--- src/rtl/pipe_stage_skid.sv ---
// Generic pipeline stage register with valid/ready handshake, optional two-entry skid buffer,
// synchronous flush and a saturating stall-cycle counter.
`timescale 1ns/1ps
module pipe_stage_skid #(
  parameter int unsigned DATA_W     = 32,
  parameter int unsigned SKID       = 1,
  parameter int unsigned FLUSH_ZERO = 1,
  parameter int unsigned CNT_W      = 16
) (
  input  logic              clk,
  input  logic              rst,
  input  logic              flush_i,
  input  logic              in_valid_i,
  input  logic [DATA_W-1:0] in_data_i,
  output logic              in_ready_o,
  output logic              out_valid_o,
  output logic [DATA_W-1:0] out_data_o,
  input  logic              out_ready_i,
  output logic [1:0]        occupancy_o,
  output logic [CNT_W-1:0]  stall_cnt_o
);

  // Encoding chosen so bit 0 is the main valid and bit 1 is the skid valid.
  typedef enum logic [1:0] {
    StEmpty = 2'b00,
    StOne   = 2'b01,
    StFull  = 2'b11
  } state_e;

  state_e            state_q, state_d;
  logic [DATA_W-1:0] m_d_q, m_d_d;
  logic [DATA_W-1:0] s_d_q, s_d_d;
  logic [CNT_W-1:0]  cnt_q, cnt_d;

  logic m_v, s_v, accept, consume, stall;

  assign m_v = state_q[0];
  assign s_v = state_q[1];

  // With the skid buffer, in_ready depends only on the skid-valid flop.
  assign in_ready_o  = (SKID != 0) ? ~s_v : (~m_v | out_ready_i);
  assign out_valid_o = m_v;
  assign out_data_o  = m_d_q;
  assign occupancy_o = {s_v, m_v & ~s_v};
  assign stall_cnt_o = cnt_q;

  assign accept  = in_valid_i & in_ready_o & ~flush_i;
  assign consume = m_v & out_ready_i;
  assign stall   = m_v & ~out_ready_i & ~flush_i;

  always_comb begin
    state_d = state_q;
    m_d_d   = m_d_q;
    s_d_d   = s_d_q;
    cnt_d   = cnt_q;

    unique case (state_q)
      StEmpty: begin
        if (accept) begin
          state_d = StOne;
          m_d_d   = in_data_i;
        end
      end
      StOne: begin
        if (accept && consume) begin
          m_d_d = in_data_i;
        end else if (accept) begin
          // Only reachable with the skid buffer; without it accept implies consume.
          state_d = StFull;
          s_d_d   = in_data_i;
        end else if (consume) begin
          state_d = StEmpty;
        end
      end
      StFull: begin
        if (consume) begin
          state_d = StOne;
          m_d_d   = s_d_q;
        end
      end
      default: state_d = StEmpty;
    endcase

    if (flush_i) begin
      state_d = StEmpty;
      if (FLUSH_ZERO != 0) begin
        m_d_d = '0;
        s_d_d = '0;
      end
    end

    if (stall && (cnt_q != {CNT_W{1'b1}})) begin
      cnt_d = cnt_q + CNT_W'(1);
    end
  end

  always_ff @(posedge clk) begin
    if (rst) begin
      state_q <= StEmpty;
      cnt_q   <= '0;
      if (FLUSH_ZERO != 0) begin
        m_d_q <= '0;
        s_d_q <= '0;
      end
    end else begin
      state_q <= state_d;
      cnt_q   <= cnt_d;
      m_d_q   <= m_d_d;
      s_d_q   <= s_d_d;
    end
  end

endmodule

--- config.mk ---
export PLATFORM = asap7
export DESIGN_NAME = pipe_stage_skid
export DESIGN_NICKNAME = d
export VERILOG_FILES = /design/src/rtl/pipe_stage_skid.sv
export SDC_FILE = /design/constraint.sdc
export NUM_CORES = 1
export LEC_CHECK = 0
export BUFFER_PORTS_ARGS = -buffer_cell BUFx2_ASAP7_75t_R
export CORE_AREA = 1 1 11.4 11.6
export CORNER = BC
export DETAILED_ROUTE_END_ITERATION = 16
export DIE_AREA = 0 0 12.4 12.6
export PLACE_DENSITY_LB_ADDON = 0.3
export SYNTH_ARGS = -nofsm -noshare
export SYNTH_HDL_FRONTEND = slang
export SYNTH_SLANG_ARGS = --single-unit
--- constraint.sdc ---
# times in ps, capacitances in fF
create_clock -name clk -period 200 [get_ports clk]
set_input_delay 40 -clock clk [delete_from_list [all_inputs] [get_ports clk]]
set_output_delay 40 -clock clk [all_outputs]
set_load 2 [all_outputs]
# After elaboration in Yosys (flattened, before gate mapping)
# Cells that the tools add are included.
# totals
ff_bits	82
inputBits	37
output_inout_bits	52
wordCells	41
# op_classes
n_addsub	1
n_eq_ne	8
n_mux	10
n_bitwise	10
reduce_logical	8
# op_table
cell	n
$mux 32	3
$pmux 32 s3	1
$add 16x1->16 const B	1
$ne 16x16->1 const B	1
$mux 2	5
$ne 2x2->1 const B	4
$reduce_and 4->1	2
$and 1x1->1	6
$pmux 2 s3	1
$not 1->1	4
$ne 3x3->1 const B	1
$reduce_and 3->1	1
$reduce_bool 3->1	1
$eq 2x1->1 const B	1
$eq 2x2->1 const B	1
$logic_and 1x1->1	2
$logic_not 2->1	1
$reduce_or 2->1	1

# Depth between registers and ports, before layout
# Gate-level depths: netlist of run 1.
# depth
depth_word	6
depth_mapped	7
mapped_depth_nobuf	4

# Least setup slack after synthesis of run 1
# Ideal clock, no wire load.
# synth_timing
path_kind	reg2reg
from	reg cnt_q[8], in the netlist stall_cnt_o[8]
to	reg cnt_q[4], in the netlist stall_cnt_o[4]
setup_time_ps	10.1
arrival_time_ps	170.3
t_required_ps	189.9
setup_slack_ps	19.6
path_stages_with_launch	7
path_buffers	2
period_less_slack_ps	180.4
path_cell_list	DFFHQNx1 > OR4x1 > BUFx3 > OR3x1 > BUFx6f > AO21x1 > OA211x2
# synth_between
elab_chain_len	2
# synth_rtl
element	line_no	source
start, declared	33	logic [CNT_W-1:0] cnt_q, cnt_d;
start signal, assigned	107	cnt_q <= cnt_d;
$ne 16x16->1	92	if (stall && (cnt_q != {CNT_W{1'b1}})) begin
$logic_and 1x1->1	92	
# Every way passes these cells.
# A chain may end at the register's enable or synchronous reset.

# Worst setup path in the final report of run 1
# layout_timing
from	reg state_q[0]
to	out occupancy_o[0]
# layout_between
elab_chain_len	1
# layout_rtl
element	line_no	source
start, declared	30	state_e state_q, state_d;
start signal, assigned	99	state_q <= StEmpty;
start signal, assigned	106	state_q <= state_d;
$and 1x1->1	44	assign occupancy_o = {s_v, m_v & ~s_v};
end, declared	19	output logic [1:0] occupancy_o,
# Every way passes these cells.

==> flow_summary_export.csv, run 1 <==
group,metric,value,unit
die,pin_count,89,
die,core-area,106,sq um
synthesis,synth_cells,448,
clocking,tritoncts,"built",
sta,period_share,93.7,%
status,status,"finished, final reports clean",
power,p_sw,0.281,mW
layout,nets,576,
power,p_int,0.850,mW
die,die_w,12.4,um
layout,n_antenna_cell,0,
synthesis,synth_area_leaders,"DFFHQNx1 (40%), AOI211x1 (10%), OA211x2 (7.9%), NOR2x1 (6.8%), AO21x1 (6.4%)",
layout,syn_to_final_growth,16.4,%
die,fp.dieArea,156,sq um
sta,hold_slack,10.5,ps
sta,worst_slew_pin_slew,72.8,ps
clocking,ctsHoldBuffers,0,
placed_design,gp_congestion,0.518,
layout,stdcell_area,68.9,sq um
global_route,grt_max_degree,43,
global_route,grt_pass1_vias,3988,
route,drt_wl_total,1060,um
synthesis,synth_cell_type_count,28,
sta,fin_crit,187,ps
global_route,grt_overflow_total,0,
critical_path,critPathMaxFanout,5,
power,seq_power_share,56.0,%
sta,fin_skew,3.67,ps
placed_design,hpwl,768,um
clocking,root_buffer,"BUFx2",
critical_path,worst-endpoint-arrival,147,ps
sta,setup_violations,0,
route,avgRoutedWirePerCell,1.72,um
die,start_util,55.6,%
route,first_pass_iters,3,
synthesis,synth-seq-cells,82,
critical_path,worst_setup_path_start_kind,"flip-flop",
clocking,cts_sinks,82,
critical_path,critical_path_class,"flip-flop to primary output",
synthesis,syn_avg_cell_area,0.132,sq um
sta,hold_viol,0,
power,powerDensity,16400,nW/um^2
synthesis,synth_commonest_cells,"DFFHQNx1 (82), INVx1 (53), NOR2x1 (46), AO21x1 (43), OA211x2 (40)",
placed_design,place_area,67.4,sq um
sta,finalMaxSlewViolations,0,
synthesis,netlist_area,59.1,sq um
route,ant_nets,0,
critical_path,end_kind,"primary output",
clocking,cts-resized-gates,0,
clocking,clock_latency,47,ps
clocking,clkTransAtPathRegs,27,ps
layout,fin_cells,618,
clocking,post_cts.repair.setup_buffers,0,
clocking,h-tree-depth,3,
placed_design,io_buffers,88,
route,vias_per_cell,6.77,
global_route,grt_use_total,8.24,%
route,first_iter_violations,99,
layout,drive_gt1_share,40.0,%
sta,clock.fmax,5340,MHz
worst_hold_path,hp-class,"input pin to flip-flop",
clocking,numCtsBuffers,9,
synthesis,yosys_warnings,1,
layout,fillCellCount,580,
die,die_h,12.6,um
route,route.detailed.drc,0,
synthesis,syn_nets,485,
power,p_leak,41.2,nW
sta,rsz0062_at_grt,"false",
sta,timing.max_slew.rel_slack,77.3,%
synthesis,ys_seq_area_share,40.4,%
synthesis,yosysTopAreaCell,"DFFHQNx1",
power,power_frac_clock,31.6,%
power,swShare,24.8,%
clocking,clock_path_buffers,2,
power,power_frac_comb,12.4,%
critical_path,cp.required,160,ps
route,vias,4181,
synthesis,ys.flop_type,"DFFHQNx1",
synthesis,synth_most_common_cell,"DFFHQNx1",
synthesis,async_reset_ff_share,0,%
sta,setup_tns,0,ps
synthesis,netlist.area_leader.share,40.4,%
placed_design,dp_cells,604,
die,rows,38,
flow_run,cap_viol_max_count,0,
power,ir_worst_vdd,0.00744,V
global_route,grt_pass1_wl,1720,um
==> per-layer routing <==
layer / GRT usage (%) / wire length, um / vias to the layer above
M1: - / - / 1715
M2: 19.2 / 424 / 2196
M3: 14.9 / 472 / 211
M4: 2.85 / 109 / 59
M5: 3.85 / 56 / 0
M6: 0 / 0 / 0
M7: 0 / 0 / -
==> stage by stage <==
| stage | total power [mW] | utilization [%] | setup WS [ps] |
|---|---|---|---|
| 6_report | 1.13 | 64.7 | 12.6 |
| 5_1_grt | 1.16 | 64.7 | 7.10 |
| 4_1_cts | 1.13 | 64.7 | 11.5 |
| 3_5_place_dp | 0.799 | 63.4 | 19.3 |
| 3_3_place_gp | 0.798 | 63.4 | 21.7 |
| 2_1_floorplan | 0.758 | - | 19.6 |
==> worst paths after layout <==
kind / start / endpoint / slack, ps / cells after the start
max reg2reg: state_q[1] / out_data_o[31] / 15 / 5
min: in_valid_i / state_q[0] / 10 / 3
min reg2reg: stall_cnt_o[15] / stall_cnt_o[15] / 39 / 1
max: state_q[0] / occupancy_o[0] / 13 / 4
==> kinds of logic (layout without fill, tap and decap cells) <==
kind of cell | count (synthesis) | in the layout | synth area share (%)
compound gates | 157 | 157 | 31.9
buf+inv | 91 | 185 | 9.22
flops | 82 | 82 | 40.4
simple gates | 118 | 118 | 18.4
==> worst max-delay path: stages, from the launching register on <==
cell and delay (ps):
DFFHQNx1 43, BUFx3 19, INVx1 8, AND2x2 15
BUFx2 15
==> cell usage in the layout, fill, tap and decap left out <==
| cell | netlist | layout |
|---|---|---|
| OA22x2 | 1 | 1 |
| NOR2x2 | 0 | 1 |
| AND4x1 | 3 | 3 |
| OR4x1 | 6 | 6 |
| NAND2x1 | 34 | 34 |
| OA211x2 | 40 | 40 |
| BUFx3 | 12 | 28 |
| OAI21x1 | 3 | 3 |
| AND5x1 | 2 | 2 |
| OR3x1 | 10 | 10 |
| AO211x2 | 1 | 1 |
| BUFx12 | 0 | 2 |
| OR2x2 | 5 | 5 |
| INVx3 | 0 | 1 |
| OA21x2 | 32 | 32 |
| NOR3x1 | 4 | 4 |
| AND2x2 | 3 | 3 |
| NAND3x1 | 1 | 1 |
| INVx1 | 53 | 53 |
| AND3x1 | 3 | 3 |
| DFFHQNx1 | 82 | 82 |
| AO21x1 | 43 | 43 |
| AO31x2 | 1 | 1 |
| OAI22x1 | 1 | 1 |
| BUFx4f | 1 | 2 |
| OR4x2 | 1 | 1 |
| NOR2x1 | 46 | 45 |
| AOI21x1 | 1 | 1 |
| BUFx6f | 2 | 2 |
| AOI211x1 | 34 | 34 |
| BUFx2 | 23 | 97 |
==> final cells by class <==
cell class	count	area (sq um)	area share, %
Clock buffer	13	1.36	1.97
Clock inverter	1	0.0729	0.106
Inverter	53	2.32	3.37
Multi-Input combinational cell	275	29.8	43.3
Sequential cell	82	23.9	34.7
Tap cell	76	2.22	3.22
Timing Repair Buffer	118	9.16	13.3
==> sequential cells by signal, indices dropped and copies added, names as in the netlist <==
name         count
out_data_o      32
s_d_q           32
stall_cnt_o     16
state_q          2
==> power groups by stage <==
| stage | registers (mW) | clock network [mW] | logic (mW) |
|---|---|---|---|
| 2_1_floorplan | 0.658 | 0 | 0.101 |
| 3_3_place_gp | 0.658 | 0 | 0.140 |
| 3_5_place_dp | 0.658 | 0 | 0.140 |
| 4_1_cts | 0.633 | 0.360 | 0.141 |
| 5_1_grt | 0.634 | 0.379 | 0.147 |
| 6_report | 0.633 | 0.358 | 0.140 |
Power figures use the tool's default switching activity.
==> run 2: changes to the inputs <==
Settings changed: ABC_AREA from default to 1, CORE_AREA 1 1 11.4 11.6 to 1 1 11.6 11.8, DIE_AREA 0 0 12.4 12.6 to 0 0 12.6 12.8.
==> run 2 against run 1 <==
- die area up 3.2%
- global-route usage is 0.14 points higher
- area after synthesis grew 2.5%
- clock skew increased by 0.73 ps
- cell count increased by 5.0%
- sequential power hardly changed
- critical endpoint is now stall_cnt_o[8]
- highest routed layer unchanged
==> flow_summary_export.csv, run 2 <==
group,metric,value,unit
critical_path,end_kind,"primary output",
critical_path,crit_family,"flip-flops",
power,ir_worst_vdd,0.00739,V
synthesis,ys_seq_area_share,39.4,%
layout,drive_gt1_share,32.7,%
global_route,grt_use_total,8.38,%
global_route,grt_max_degree,37,
die,core-area,111,sq um
global_route,grt_overflow_total,0,
clocking,tritoncts,"built",
sta,fin_skew,4.40,ps
route,drt_wl_total,1060,um
die,start_util,54.7,%
sta,rsz0062_at_grt,"false",
global_route,grt_pass1_vias,4114,
die,rows,39,
die,die_h,12.8,um
critical_path,worst_setup_path_start_kind,"flip-flop",
synthesis,yosys_warnings,1,
synthesis,synth-seq-cells,82,
route,first_iter_violations,107,
synthesis,ys.flop_type,"DFFHQNx1",
clocking,h-tree-depth,3,
sta,timing.max_slew.rel_slack,76.6,%
power,total_power,1.26,mW
sta,period_share,92.2,%
critical_path,cp.required,160,ps
power,p_leak,41.7,nW
placed_design,io_buffers,88,
global_route,grt_pass1_wl,1810,um
layout,nets,603,
synthesis,syn_avg_cell_area,0.128,sq um
synthesis,synth_cell_type_count,26,
route,route.m3.wl,511,um
synthesis,netlist.area_leader.share,39.4,%
die,pin_count,89,
sta,worst_slew_pin_slew,74.8,ps
sta,setup_violations,0,
route,vias,4174,
clocking,cts_sinks,82,
synthesis,syn_nets,512,
sta,fin_crit,184,ps
sta,clock.fmax,5420,MHz
die,fp.dieArea,161,sq um
critical_path,critPathMaxFanout,3,
synthesis,async_reset_ff_share,0,%
flow_run,cap_viol_max_count,0,
route,wl_m4,99,um
synthesis,synth_most_common_cell,"DFFHQNx1",
power,powerDensity,17600,nW/um^2
clocking,clkTransAtPathRegs,32,ps
layout,layout_common_cells,"BUFx2 (98), DFFHQNx1 (82), NOR2x1 (61)",
critical_path,crit_path_top_delay_cell,"DFFHQNx1",
clocking,clock_path_buffers,2,
critical_path,crit_path_max_incr_delay,49,ps
route,vias_per_cell,6.43,
synthesis,netlist_area,60.6,sq um
synthesis,synth_cells,475,
route,drt-m2-wl,408,um
placed_design,gp_congestion,0.526,
clocking,cts-resized-gates,0,
worst_hold_path,hp-class,"input pin to flip-flop",
die,die_w,12.6,um
placed_design,hpwl,807,um
route,ant_nets,0,
sta,hold_viol,0,
clocking,clock_latency,48,ps
synthesis,synth_area_leaders,"DFFHQNx1 (39%), AOI21x1 (9.6%), NOR2x1 (8.9%), NAND2x1 (7.5%), OAI21x1 (7.5%)",
route,routed.top_layer,"M5",
route,first_pass_iters,4,
critical_path,cp_cell_sequence,"BUFx3 -> INVx1 -> BUFx2",
layout,n_antenna_cell,0,
critical_path,critical_path_class,"flip-flop to primary output",
clocking,post_cts.repair.setup_buffers,0,
route,route.detailed.drc,0,
synthesis,synth_commonest_cells,"DFFHQNx1 (82), NOR2x1 (62), INVx1 (54), NAND2x1 (52), AOI21x1 (50)",
clocking,root_buffer,"BUFx2",
clocking,ctsHoldBuffers,0,
sta,setup_tns,0,ps
layout,syn_to_final_growth,17.7,%
status,status,"finished, final reports clean",
synthesis,yosysTopAreaCell,"DFFHQNx1",
critical_path,worst-endpoint-arrival,144,ps
sta,finalMaxSlewViolations,0,
layout,final_common_cell,"BUFx2",
clocking,numCtsBuffers,9,
critical_path,path_buf_inv,3,
route,avgRoutedWirePerCell,1.64,um
run 2: cell count changes in the layout (fill, tap and decap cells not counted), moves of 7 or more:
| cell | previous run | this run |
|---|---|---|
| INVx2 | 0 | 7 |
| OR3x1 | 10 | 0 |
| OAI21x1 | 3 | 39 |
| AOI21x1 | 1 | 50 |
| BUFx3 | 28 | 13 |
| AO21x1 | 43 | 36 |
| NOR2x1 | 45 | 61 |
| OA211x2 | 40 | 32 |
| OA21x2 | 32 | 2 |
| AOI211x1 | 34 | 1 |
| NAND2x1 | 34 | 51 |
run 2: kinds of logic (layout without fill, tap and decap cells):
logic type | Yosys count | after routing | share of synthesized area [%]
AO/OA/AOI/OAI | 161 | 161 | 29.2
buffers and inverters | 91 | 187 | 9.16
XOR/XNOR | 1 | 1 | 0.265
flip-flops | 82 | 82 | 39.4
AND/OR/NAND/NOR | 140 | 140 | 21.9
run 2: report_power, final:
part / switching, mW / internal (mW) / total (mW)
Sequential: 0.00787 / 0.627 / 0.635
Clock: 0.231 / 0.276 / 0.508
Combinational: 0.0675 / 0.0486 / 0.116
run 2: final cells by class:
type	instances	area [sq um]
well taps	78	2.27
multi-input cells	302	31.3
clock inverters	3	0.248
repair buffers	109	8.72
clock buffers	13	2.04
flip-flops and latches	82	23.9
fillers	604	39.5
inverters	62	2.86
run 2: worst register-to-register path, stage delays in order, from the launching register on:
cell and delay (ps):
DFFHQNx1 55, INVx2 12, NAND2x2 14, BUFx3 38, NOR2x1 23, AO21x1 20
OAI21x1 11, AOI21x1 8
run 2: worst paths after layout:
path	depth (start not counted)	from	slack, ps	to
max	3	stall_cnt_o[8]	16	stall_cnt_o[8]
min	2	in_data_i[17]	10	s_d_q[17]
max reg2reg	7	state_q[0]	18	out_data_o[20]
min reg2reg	1	out_data_o[23]	37	out_data_o[23]
run 2: per-stage QoR:
stage / utilization, % / std cells / area [sq um] / hold slack [ps] / worst slack [ps]
6_report: 64.3 / 649 / 71.3 / 9.97 / 15.5
3_3_place_gp: 62.3 / 633 / 69.1 / 35.9 / 5.99
3_5_place_dp: 62.3 / 633 / 69.1 / 36.2 / 2.92
5_1_grt: 64.3 / 649 / 71.3 / 5.22 / 8.83
2_1_floorplan: - / 475 / 60.6 / 35.1 / 18.9
4_1_cts: 64.3 / 649 / 71.3 / 7.94 / 13.3
run 2: metal layers:
metal  track usage [%]  vias to the layer above
M6                   0                        0
M2                18.7                     2184
M1                   -                     1724
M5                3.39                        0
M7                   0                        -
M3                16.3                      214
M4                2.74                       52
==> run 3: changes to the inputs <==
Settings changed: ABC_AREA 1 to default, CORE_AREA 1 1 11.6 11.8 to 1.2 1.2 11.6 11.8, DIE_AREA 0 0 12.6 12.8 to 0 0 12.8 13.
==> run 3 against run 2 <==
- via count is 0.26% lower
- die area is 3.2% higher
- core utilization is 1.4 points higher
- combinational power is 22% higher
- setup slack better by 2.1 ps
- non-clock buffer count is 8 higher
- critical path depth is 2 higher
- global-route usage is 0.28 points lower
- cell count is 4.6% lower
- critical path type is now flip-flop to flip-flop
==> flow_summary_export.csv, run 3 (synthesis gave the netlist of run 1 again) <==
group,metric,value,unit
status,status,"finished, final reports clean",
sta,hold_slack,10.5,ps
critical_path,worst_setup_path_start_kind,"flip-flop",
sta,fin_crit,182,ps
route,route.detailed.drc,0,
worst_hold_path,hp-class,"input pin to flip-flop",
die,die_w,12.8,um
critical_path,cp-startpoint,"stall_cnt_o[4]",
critical_path,crit_path_max_incr_delay,47,ps
critical_path,path_buf_inv,1,
die,rows,38,
sta,finalMaxSlewViolations,0,
critical_path,rr_startpoint,"stall_cnt_o[4]",
clocking,cts_sinks,82,
die,pin_count,89,
sta,clock.fmax,5480,MHz
worst_hold_path,worstHoldStart,"in_valid_i",
placed_design,dp_cells,603,
global_route,grt_pass1_wl,1770,um
layout,final_common_cell,"BUFx2",
critical_path,crit_family,"simple AND/OR/NAND/NOR gates",
clocking,root_buffer,"BUFx2",
power,p_leak,42.0,nW
clocking,clock_latency,48,ps
flow_run,cap_viol_max_count,0,
sta,period_share,91.2,%
sta,fin_skew,3.91,ps
die,core-area,106,sq um
sta,worst_slew_pin_slew,81.4,ps
power,p_int,0.915,mW
die,start_util,55.9,%
power,swShare,24.3,%
layout,fin_cells,619,
route,first_iter_violations,109,
critical_path,critPathMaxFanout,8,
global_route,grt_max_degree,43,
layout,nets,575,
route,ant_nets,0,
sta,timing.max_slew.rel_slack,74.6,%
critical_path,crit_path_top_delay_cell,"DFFHQNx1",
power,power_frac_comb,11.6,%
clocking,clock_path_buffers,2,
power,powerDensity,17400,nW/um^2
route,avgRoutedWirePerCell,1.76,um
sta,hold_viol,0,
route,vias_per_cell,6.73,
clocking,cts-resized-gates,0,
clocking,post_cts.repair.setup_buffers,0,
layout,n_antenna_cell,0,
global_route,grt_overflow_total,0,
route,first_pass_iters,2,
die,die_h,13,um
layout,layout_common_cells,"BUFx2 (98), DFFHQNx1 (82), INVx1 (53)",
power,ir_worst_vdd,0.00630,V
layout,fillCellCount,608,
die,fp.dieArea,166,sq um
clocking,ctsHoldBuffers,0,
layout,syn_to_final_growth,17.7,%
global_route,grt_pass1_vias,3978,
sta,setup_tns,0,ps
critical_path,critical_path_class,"flip-flop to flip-flop",
layout,drive_gt1_share,40.1,%
critical_path,worst-endpoint-arrival,222,ps
route,drt_wl_total,1090,um
route,vias,4163,
power,power_frac_clock,35.9,%
power,seq_power_share,52.4,%
placed_design,io_buffers,88,
power,p_sw,0.294,mW
clocking,tritoncts,"built",
critical_path,end_kind,"flip-flop",
placed_design,gp_congestion,0.497,
clocking,numCtsBuffers,9,
critical_path,cp_cell_sequence,"OR4x1 -> BUFx3 -> NOR3x1 -> OR3x1 -> AND3x1",
sta,rsz0062_at_grt,"false",
placed_design,hpwl,805,um
critical_path,cp.required,240,ps
clocking,h-tree-depth,3,
global_route,grt_use_total,8.09,%
clocking,clkTransAtPathRegs,28,ps
sta,setup_violations,0,
power,total_power,1.21,mW
[run 3: changes by cell type in the layout (fill, tap and decap cells not counted), moves of 6 or more]
cell and delta:
AO21x1 +7, AOI211x1 +33, AOI21x1 -49, BUFx3 +8, INVx2 -7, NAND2x1 -17
NAND2x2 -6, NOR2x1 -16, NOR2x2 -6, OA211x2 +8, OA21x2 +30, OAI21x1 -36
OR3x1 +10
[run 3: worst min-delay path, stage by stage]
cell and delay [ps]:
BUFx2 11, NAND2x1 11, AOI21x1 9
[run 3: worst paths after layout]
path	to	slack, ps	cells after the start
worst max-delay path	stall_cnt_o[6]	18	5
worst min-delay path	state_q[0]	10	3
worst max register to register	stall_cnt_o[6]	18	5
worst min register to register	stall_cnt_o[15]	39	1
[run 3: through the flow]
step                      worst slack, ps  instance area (sq um)  utilization (%)
after floorplan                      19.6                   59.1                -
after global placement               19.5                   67.7             64.0
after detailed placement             17.1                   67.7             64.0
after CTS                            19.0                   69.6             65.8
after global routing                 9.73                   69.6             65.8
final                                17.6                   69.6             65.8
[run 3: layout make-up]
cell class                      instances  area (sq um)  area share (%)
Clock buffer                           14          1.75            2.51
Clock inverter                          2         0.146           0.210
Inverter                               53          2.32            3.33
Multi-Input combinational cell        275          29.8            42.9
Sequential cell                        82          23.9            34.4
Tap cell                               76          2.22            3.18
Timing Repair Buffer                  117          9.42            13.5
[run 3: power groups by stage]
stage	Sequential [mW]	Clock, mW	Combinational [mW]
2_1_floorplan	0.658	0	0.101
3_3_place_gp	0.658	0	0.140
3_5_place_dp	0.659	0	0.141
4_1_cts	0.634	0.439	0.142
5_1_grt	0.635	0.460	0.147
6_report	0.634	0.434	0.141
[run 3: layer usage]
metal / global-route usage, % / vias to the layer above / wire [um]
M1: - / 1715 / -
M2: 17.9 / 2163 / 421
M3: 15.3 / 235 / 489
M4: 3.19 / 50 / 128
M5: 3.37 / 0 / 51
M6: 0 / 0 / 0
M7: 0 / - / 0
